### src/rtl/accumulator_stage.sv
// accumulator_stage: frame-based signed/unsigned accumulator with a
// valid/ready operand input and a valid/ready result output.
//
// Operands are added to or subtracted from a running accumulator, one beat
// per cycle. A beat flagged as last closes the frame. The closing result,
// the sticky carry/borrow and overflow flags, and the beat count are then
// held until downstream takes them. Taking the result clears the frame and
// re-opens the input on the same edge.
//
// Optional feature: define ACCUMULATOR_STAGE_SATURATE_EN to clamp the
// accumulator to the most positive or most negative value on a signed
// overflow. Without the macro, the accumulator wraps modulo 2^N.

module accumulator_stage #(
    parameter int N     = 4,
    parameter int CNT_W = 4
) (
    input  logic             clk,
    input  logic             rst_n,
    input  logic             in_valid,
    output logic             in_ready,
    input  logic [N-1:0]     in_operand,
    input  logic             in_sub,
    input  logic             in_last,
    output logic             out_valid,
    input  logic             out_ready,
    output logic [N-1:0]     out_result,
    output logic             out_carry,
    output logic             out_overflow,
    output logic [CNT_W-1:0] out_count
);

    localparam logic [0:0] ACCUM = 1'b0;
    localparam logic [0:0] HOLD  = 1'b1;

    logic [0:0]       r_state;
    logic [N-1:0]     r_acc;
    logic             r_carry;
    logic             r_overflow;
    logic [CNT_W-1:0] r_count;

    logic             w_accept;
    logic             w_release;
    logic [N:0]       w_sum;
    logic [N:0]       w_diff;
    logic [N-1:0]     w_raw;
    logic             w_carry;
    logic             w_overflow;
    logic [N-1:0]     w_next_acc;
    logic             w_count_full;

    assign in_ready  = (r_state == ACCUM);
    assign out_valid = (r_state == HOLD);

    assign w_accept     = in_valid && (r_state == ACCUM);
    assign w_release    = out_ready && (r_state == HOLD);
    assign w_count_full = &r_count;

    // Compute the beat's result, unsigned carry/borrow and signed overflow.
    // The top bit of the extended difference is set exactly when the
    // subtrahend exceeds the accumulator as an unsigned value.
    always_comb begin
        w_sum      = {1'b0, r_acc} + {1'b0, in_operand};
        w_diff     = {1'b0, r_acc} - {1'b0, in_operand};
        w_raw      = w_sum[N-1:0];
        w_carry    = w_sum[N];
        w_overflow = 1'b0;
        if (in_sub) begin
            w_raw      = w_diff[N-1:0];
            w_carry    = w_diff[N];
            w_overflow = (r_acc[N-1] != in_operand[N-1]) &&
                         (w_diff[N-1] != r_acc[N-1]);
        end else begin
            w_overflow = (r_acc[N-1] == in_operand[N-1]) &&
                         (w_sum[N-1] != r_acc[N-1]);
        end
    end

`ifdef ACCUMULATOR_STAGE_SATURATE_EN
    // Clamp on overflow. The true result always has the accumulator's sign
    // when overflow occurs, so that sign selects the clamp direction.
    always_comb begin
        w_next_acc = w_raw;
        if (w_overflow) begin
            if (r_acc[N-1]) begin
                w_next_acc = {1'b1, {(N-1){1'b0}}};
            end else begin
                w_next_acc = {1'b0, {(N-1){1'b1}}};
            end
        end
    end
`else
    // Let the accumulator wrap modulo 2^N.
    always_comb begin
        w_next_acc = w_raw;
    end
`endif

    // Run the frame state machine, the accumulator, the sticky flags and the beat counter.
    always_ff @(posedge clk or negedge rst_n) begin
        if (!rst_n) begin
            r_state    <= ACCUM;
            r_acc      <= '0;
            r_carry    <= 1'b0;
            r_overflow <= 1'b0;
            r_count    <= '0;
        end else if (w_release) begin
            r_state    <= ACCUM;
            r_acc      <= '0;
            r_carry    <= 1'b0;
            r_overflow <= 1'b0;
            r_count    <= '0;
        end else if (w_accept) begin
            r_acc      <= w_next_acc;
            r_carry    <= r_carry | w_carry;
            r_overflow <= r_overflow | w_overflow;
            if (!w_count_full) begin
                r_count <= r_count + 1'b1;
            end
            if (in_last) begin
                r_state <= HOLD;
            end
        end
    end

    assign out_result   = r_acc;
    assign out_carry    = r_carry;
    assign out_overflow = r_overflow;
    assign out_count    = r_count;

endmodule

### config.mk
export PLATFORM = ihp-sg13g2
export DESIGN_NAME = accumulator_stage
export DESIGN_NICKNAME = d
export VERILOG_FILES = /design/src/rtl/accumulator_stage.sv
export SDC_FILE = /design/constraint.sdc
export NUM_CORES = 1
export LEC_CHECK = 0
export ABC_CLOCK_PERIOD_IN_PS = 1600
export BUFFER_PORTS_ARGS = -buffer_cell sg13g2_buf_4
export CELL_PAD_IN_SITES_DETAIL_PLACEMENT = 0
export CELL_PAD_IN_SITES_GLOBAL_PLACEMENT = 1
export CORE_AREA = 25 25 88 91
export DETAILED_ROUTE_END_ITERATION = 7
export DIE_AREA = 0 0 113 116
export GPL_ROUTABILITY_DRIVEN = 0
export PLACE_DENSITY = 0.73
export SLEW_MARGIN = 10
export SYNTH_ARGS = -nofsm -noshare
export SYNTH_HDL_FRONTEND = slang
export SYNTH_SLANG_ARGS = --single-unit
### constraint.sdc
create_clock -name clk -period 1.6 [get_ports clk]
set_clock_uncertainty 0.15 [all_clocks]
set_input_delay 0.32 -clock clk [delete_from_list [all_inputs] [get_ports clk]]
set_output_delay 0.32 -clock clk [all_outputs]
set_load 0.05 [all_outputs]
Word-level counts from Yosys, hierarchy flattened
Index checks and enable logic that the tools add are counted.
Storage, ports and cells
  logic and storage cells: 40
  register bits: 11
  input bits: 10
  output and inout port bits: 12
Cells by class
  bitwise gates (word level): 3
  reduce and logical (&&, ||, !) cells: 9
  mux-type cells: 15
  eq/ne operators: 5
  add/subtract/negate cells: 3
Operator list (count)
  two-way mux 4 bit: 6
  two-way mux 1 bit: 9
  adder 4 x 4 -> 5 bit: 1
  subtractor 4 x 4 -> 5 bit: 1
  adder 4 x 1 -> 4 bit, second input constant: 1
  logical AND 1 bit: 4
  AND reduction 2 bit: 2
  AND reduction 4 bit: 1
  nonzero test 2 bit: 2
  inequality test 1 bit: 3
  inequality test 2 bit, second input constant: 1
  bitwise OR 1 bit: 2
  == test 1 bit: 1
  NOT 1 bit: 1

Depth between registers and ports, before layout
Gate-level depths: netlist of the first run.
  word-level depth: 7
  gate-level depth with buffers: 7

Least setup slack after synthesis of the first run
Ideal clock, no wire load.
  kind: register to register
  start: register r_acc[0], in the netlist out_result[0]
  end: register r_acc[3], in the netlist out_result[3]
  stages on the path, launching flop included: 8
  slack: 191 ps
  path buffers: 1
  data arrival time: 1138 ps
  clock period less this slack: 1409 ps
  path through: dfrbpq_1 > buf_8 > nand2b_1 > a221oi_1 > or4_2 > and3_1 > or4_1 > nand3_1
On the way
  cells in the longest elaborated chain, start to end: 4
  elaborated cells on any way between the ends: 5
  those cells by class: 2 x add/sub; 3 x mux
Ends and longest elaborated chain
  from (decl): RTL line 37  | logic [N-1:0] r_acc;
  from (signal assigned): RTL line 114  | r_acc <= w_next_acc;
  adder 4 x 4 -> 5 bit or subtractor 4 x 4 -> 5 bit (tied branches): RTL line 63, 64
  two-way mux 4 bit *: RTL line 68  | if (in_sub) begin
  two-way mux 4 bit *: RTL line 113  | end else if (w_accept) begin
  two-way mux 4 bit *: RTL line 107  | end else if (w_release) begin
Every way passes the cells marked *; elsewhere a longest branch is shown, timed or not. The select of a mux whose other input is x is not followed.
A chain may end at the register's enable or synchronous reset.

Worst setup path after layout of the first run
  start: register r_acc[0], in the netlist out_result[0]
  end: register r_overflow, in the netlist out_overflow
On the way
  cells in the longest elaborated chain, start to end: 7
  elaborated cells on any way between the ends: 10
  those cells by class: 2 x add/sub; 2 x eq/ne; 3 x mux; 1 x bitwise; 2 x reduce/logical
Ends and longest elaborated chain
  adder 4 x 4 -> 5 bit or subtractor 4 x 4 -> 5 bit (tied branches): RTL line 63, 64
  inequality test 1 bit (on tied branches): RTL line 75, 72
  logical AND 1 bit (on tied branches): RTL line 74, 71
  two-way mux 1 bit *: RTL line 68
  bitwise OR 1 bit *: RTL line 116  | r_overflow <= r_overflow | w_overflow;
  two-way mux 1 bit *: RTL line 113
  two-way mux 1 bit *: RTL line 107
  to (signal assigned): RTL line 116
  to (decl): RTL line 39  | logic r_overflow;
Marks and branches as above.

==> run metrics, run 1 <==
outcome complete, no violations; Antenna Nets Post-Route 0; Max Buffers Root-to-Sink 2; MaxCap Viol Count 0; final-layout fill cell count 262; Critical Path Sink Type flip-flop; Post-Synthesis Net Count 106; Setup CP Type reg -> reg; number of diodes 0; Post-Syn Instances 96; Synth Flop Type dfrbpq_1; fin crit period 1.309 ns; Rows 17; Detailed Place HPWL 2241 µm; fmax 763.7 MHz; Final Max Tran Viols 0; H-tree Lvls 1; Finished Cell Area 0.001704 mm²; CTS sink cnt 11; dominant cells by area after synthesis dfrbpq_1 (39%), mux2_1 (6.6%), nand3_1 (6.6%); TNS Setup 0 ns; FF+latch count, synth 11; RSZ-0062 raised after global routing no; initial DRC count 36; Avg WL per Cell 22.02 µm; grt ovf 0; dpl cell area 0.001671 mm²; first-pass GRT wire length 4399 µm; combinational power share 45.8%; TritonCTS buffer count 3; Crit Path Max Fanout 7; synthesis warning total 1; via count 699; later-pin clock latency in the skew report 0.16 ns; die area 0.01311 mm²; Seq/Total Area, Yosys 39.18%; Sw Pwr 469.7 µW; crit path DAT 1.20 ns; final wirelength 2687 µm; share of the synthesized area in the top cell type 39.18%; Sequential Power Share 46.7%; vias per inst 5.730; Post-CTS Resized 0; Sw Ratio 37.04%; max_slew headroom 92.36%; maximum number of pins on one net before global-route repair 9; Avg Inst Size Synth 14.33 µm²; critical path data required time 1.49 ns; nets 133; Least-Margin Pin Slew 0.1915 ns; path category of the worst min-delay check reg -> reg; Port Buffers 21; Core Area 0.004010 mm²; crit start category flip-flop; synth unique cells 28; pwr/cell area 744.2 mW/mm²; initial antenna violation count 0; Final Setup Violations 0; CTS tree built; Root Driver buf_2; Mapped Area 0.001375 mm²; Die Wd 113 µm; IO Count 22; gr usage total 2.975%; peak supply drop 2.667 mV; Yosys top cell by area dfrbpq_1; DRC 0; Area Growth Syn to Fin 23.88%; clock slew at reported path FFs 0.06 ns; Pint 798.1 µW; share of cells above drive strength 1 22.13%; Leakage 0.1515 µW; Final period util 81.84%; pins over their fanout limit 0; final hold vios 0; vias in the first global route 748; hold_buf cts 0; Post-CTS Setup Bufs 0; die height 116 µm; drt first pass iters 4; Clock power frac 7.5%; Initial Util 34.30%; Util after Layout 42.49%; Well Taps 0
==> worst paths after layout <==
kind	from	end	slack, ns	depth (start not counted)
max	out_result[0]$_DFFE_PN0P_	out_overflow$_DFFE_PN0P_	0.29	6
min	out_overflow$_DFFE_PN0P_	out_overflow$_DFFE_PN0P_	0.15	2
max reg2reg	out_result[0]$_DFFE_PN0P_	out_overflow$_DFFE_PN0P_	0.29	6
min reg2reg	out_overflow$_DFFE_PN0P_	out_overflow$_DFFE_PN0P_	0.15	2
max in group asynchronous	rst_n	out_carry$_DFFE_PN0P_	0.86	2
min in group asynchronous	rst_n	out_count[0]$_DFFE_PN0P_	0.20	1
==> through the flow <==
step / power [µW] / hold WS, ns / setup WS [ns] / cells
CTS: 1281 / 0.1509 / 0.2808 / 122
detailed placement: 1188 / 0.1322 / 0.1902 / 118
floorplan: 987.9 / 0.2582 / 0.1909 / 96
finish: 1268 / 0.1481 / 0.2906 / 122
global placement: 1180 / 0.1261 / 0.2165 / 118
global route: 1342 / 0.1665 / 0.1913 / 122
==> cell type report <==
cell class | instances | area, µm² | area share, %
timing repair buffer | 24 | 326.6 | 19.17
multi-input combinational | 74 | 756.6 | 44.41
clock buffer | 3 | 27.22 | 1.597
clock inverter | 1 | 5.443 | 0.3195
sequential | 11 | 538.9 | 31.63
inverter | 9 | 48.99 | 2.875
==> cell families (layout without fill, tap and decap cells) <==
logic type      Yosys count  count (layout)  synth area share (%)
compound gates           19              19                 14.38
xor+xnor                  2               2                 2.111
buf+inv                  11              37                 5.805
flops                    11              11                 39.18
mux                       5               5                 6.596
simple gates             48              48                 31.93
==> worst max-delay path, stage by stage (launching register included) <==
cell and delay [ns]:
dfrbpq_1 0.27, nand2b_1 0.12, a221oi_1 0.08, nor3_1 0.18
mux2_1 0.20, mux2_1 0.12, o21ai_1 0.07
==> metal layers <==
metal,part of all wire [%],vias to the layer above,global-route usage (%),wire (µm)
Metal1,-,396,-,-
Metal2,52,301,6.751,1397
Metal3,48,2,5.263,1283
Metal4,0.22,0,0,6
Metal5,0,-,0,0
==> placed cells by master (no fill, tap or decap), types with 2 or more instances in the layout <==
cell type / n
buf_4: 21
dfrbpq_1: 11
inv_1: 10
nand2_1: 10
nand3_1: 10
o21ai_1: 9
nor2_1: 5
nor3_1: 5
mux2_1: 5
and2_1: 4
a21oi_1: 4
nand2b_1: 3
buf_2: 3
buf_1: 3
nor2b_1: 2
a221oi_1: 2
or2_1: 2
a21o_1: 2
==> registers in the layout, indices dropped and copies added, names as in the netlist <==
name          count
out_carry         1
out_overflow      1
out_valid         1
out_result        4
out_count         4
==> synth_stat cells (all sizes together) (2+ instances only) <==
master and number:
o21ai 9, mux2 5, nand3 10, nor2 5
or4 2, and2 4, a221oi 2, or2 2
nor2b 3, a21o 2, nor3 5, buf 2
inv 9, a21oi 5, nand2b 3, dfrbpq 11
nand2 10
==> power by group through the flow <==
stage | Sequential, µW | Combinational [µW] | Clock [µW]
2_1_floorplan | 755 | 233 | 0
3_3_place_gp | 598 | 582 | 0
3_5_place_dp | 600 | 588 | 0
4_1_cts | 594 | 589 | 97.8
5_1_grt | 608 | 626 | 108
6_report | 592 | 581 | 95.0
Note: power is estimated with default switching activity, not from simulation.
==> run 2: changes to the inputs <==
- ABC_CLOCK_PERIOD_IN_PS: 1600 -> 1050
- PLACE_DENSITY: 0.73 -> 0.76
- clock period: 1.6 -> 1.05 ns (I/O delays scaled with it)
==> run 2 against run 1 <==
The flow now finishes with violations (setup timing). Via count is 14% higher. Sequential share of layout area is 2.9 points lower. Cell count is 16% higher. Count of clock-buffer cells in the layout stayed put. Global-route usage is 0.17 points higher. Setup slack worse by 0.44 ns. Clock power is 54% higher. Cell area is 11% higher. Combinational power is 74% higher. First-iteration DRC count grew to 2.8 times the previous value. Worst hold slack worse by 0.056 ns.
==> run metrics, run 2 (same netlist as run 1, synthesis figures left out) <==
Well Taps 0 (unchanged); failing checks setup timing; Root Driver buf_2 (unchanged); vias in the first global route 774 (was 748); fmax 830.8 MHz (was 763.7 MHz); Final Worst Setup Slack -0.1536 ns (was 0.2906 ns); final-layout fill cell count 249 (was 262); Crit Path Max Fanout 4 (was 7); share of cells above drive strength 1 26.06% (was 22.13%); vias per inst 5.592 (was 5.730); multi-input logic area 767.5 µm² (was 756.6 µm²); pwr/cell area 1083 mW/mm² (was 744.2 mW/mm²); outcome finished with violations (was complete, no violations); most common cell after layout, fill and taps aside buf_4 (unchanged); Worst path most repeated cell mux2_1 (unchanged); Rows 17 (unchanged); CP max-delay cell dfrbpq_2 (was dfrbpq_1); Sw Pwr 749.8 µW (was 469.7 µW); TritonCTS buffer count 3 (unchanged); Sw Ratio 36.46% (was 37.04%); clock slew at reported path FFs 0.06 ns (about the same); Final Max Tran Viols 0 (unchanged); register-to-register setup slack -0.15 ns (was 0.29 ns); Clock power frac 7.1% (was 7.5%); crit path DAT 1.10 ns (was 1.20 ns); fin crit period 1.204 ns (was 1.309 ns); IO Count 22 (unchanged); pins over their fanout limit 0 (unchanged); CP peak stage delay 0.21 ns (was 0.27 ns); drt first pass iters 4 (unchanged); crit start category flip-flop (unchanged); crit path from out_result[0]$_DFFE_PN0P_ (unchanged); final hold vios 0 (unchanged); gr usage total 3.147% (was 2.975%); Avg WL per Cell 20.46 µm (was 22.02 µm); reg-to-reg endpoint out_overflow$_DFFE_PN0P_ (unchanged); path category of the worst min-delay check in -> reg (was reg -> reg); Least-Margin Pin Slew 0.2042 ns (was 0.1915 ns); Antenna Nets Post-Route 0 (unchanged); Leakage 0.1423 µW (was 0.1515 µW); crit-path leading delay family multiplexers (unchanged); Detailed Place HPWL 2419 µm (was 2241 µm); Port Buffers 21 (unchanged); Finished Cell Area 0.001898 mm² (was 0.001704 mm²); combinational power share 49.1% (was 45.8%); H-tree Lvls 1 (unchanged); via count 794 (was 699); Max Buffers Root-to-Sink 2 (unchanged); crit path to out_overflow$_DFFE_PN0P_ (unchanged); Initial Util 34.30% (unchanged); post-layout total power 2056 µW (was 1268 µW); DRC 0 (unchanged); Core Area 0.004010 mm² (unchanged); Pint 1306 µW (was 798.1 µW); Final period util 114.6% (was 81.84%); CTS tree built (unchanged); hold_buf cts 0 (unchanged); cells along the critical path nand2b_1, a221oi_1, nor3_1, mux2_1, mux2_1, o21ai_1 (unchanged); Setup CP Type reg -> reg (unchanged); peak supply drop 8.467 mV (was 2.667 mV); CTS sink cnt 11 (unchanged); initial antenna violation count 0 (unchanged); final wirelength 2906 µm (was 2687 µm); dpl cell area 0.001800 mm² (was 0.001671 mm²); Reg area 544.3 µm² (was 538.9 µm²); initial DRC count 100 (was 36); MaxCap Viol Count 0 (unchanged); number of diodes 0 (unchanged); die area 0.01311 mm² (unchanged); nets 153 (was 133); most frequent cells in the layout buf_4 (20), buf_1 (18), inv_1 (10), nand3_1 (10) (was buf_4 (21), dfrbpq_1 (11), inv_1 (10), nand2_1 (10), nand3_1 (10)); Die Wd 113 µm (unchanged); Area Growth Syn to Fin 37.99% (was 23.88%); first-pass GRT wire length 4644 µm (was 4399 µm); grt ovf 0 (unchanged); buffer and inverter count on the worst path 0 (unchanged); reg2reg start out_result[0]$_DFFE_PN0P_ (unchanged); max_slew headroom 91.85% (was 92.36%); critical path data required time 0.94 ns (was 1.49 ns); die height 116 µm (unchanged); Util after Layout 47.33% (was 42.49%); Final Setup Violations 5 (was 0); Critical Path Sink Type flip-flop (unchanged); Worst Reg-to-Reg Cells 6 (unchanged); maximum number of pins on one net before global-route repair 9 (unchanged); RSZ-0062 raised after global routing yes (was no); WP depth 6 (unchanged); Sequential Power Share 43.8% (was 46.7%); later-pin clock latency in the skew report 0.16 ns (about the same)
## run 2: cell types whose count changed in the layout (fill, tap and decap cells not counted), sizes merged
cell,before,now
buf,27,47
## run 2: final cells by class
type,count,area share [%]
flip-flops and latches,11,28.68
repair buffers,44,26.58
multi-input cells,74,40.44
inverters,9,2.581
clock inverters,1,0.2868
clock buffers,3,1.434
## run 2: routing by layer
layer | share of wire (%) | track usage, % | wire length, µm | vias to the layer above
Metal4 | 2.4 | 0 | 69 | 0
Metal5 | 0 | 0 | 0 | -
Metal1 | - | - | - | 438
Metal3 | 46 | 5.179 | 1351 | 20
Metal2 | 51 | 7.630 | 1485 | 336
## run 2: worst min path at each step
stage                                      from                        to  slack (ns)  cells after the start
after floorplan                           rst_n     out_carry$_DFFE_PN0P_        0.16                      0
after global placement    out_carry$_DFFE_PN0P_     out_carry$_DFFE_PN0P_        0.13                      2
after detailed placement  out_carry$_DFFE_PN0P_     out_carry$_DFFE_PN0P_        0.13                      2
after CTS                                 rst_n  out_count[2]$_DFFE_PN0P_         0.1                      1
after global routing                      rst_n  out_count[2]$_DFFE_PN0P_        0.09                      1
final                                   in_last     out_valid$_DFFE_PN0P_        0.09                      3
## run 2: worst reg2reg max path, stage delays in order (launching register included)
cell,delay [ns]
dfrbpq_2,0.21
nand2b_1,0.09
a221oi_1,0.09
nor3_1,0.16
mux2_1,0.20
mux2_1,0.11
o21ai_1,0.07
## run 2: power by group through the flow
stage / sequential [µW] / clock (µW) / combinational, µW
final: 900 / 146 / 1010
after global routing: 924 / 164 / 1090
after CTS: 901 / 149 / 968
after detailed placement: 908 / 0 / 957
after global placement: 907 / 0 / 938
after floorplan: 1160 / 0 / 355
## run 2: what timing repair did
action,in CTS,in global routing
endpoints found under the setup margin,5,7
pin swaps,1,6
cloned,0,0
setup buffers,2,2
gates resized for setup,1,7
## run 2: metrics by stage
| step | instances | hold slack, ns | setup WS [ns] | setup TNS, ns |
|---|---|---|---|---|
| global route | 142 | 0.09035 | -0.2166 | -0.9730 |
| CTS | 140 | 0.09648 | -0.1549 | -0.5316 |
| floorplan | 96 | 0.1570 | -0.2547 | -0.8499 |
| global placement | 134 | 0.1281 | -0.1860 | -0.6954 |
| detailed placement | 134 | 0.1309 | -0.2214 | -0.8455 |
| finish | 142 | 0.09215 | -0.1536 | -0.5635 |
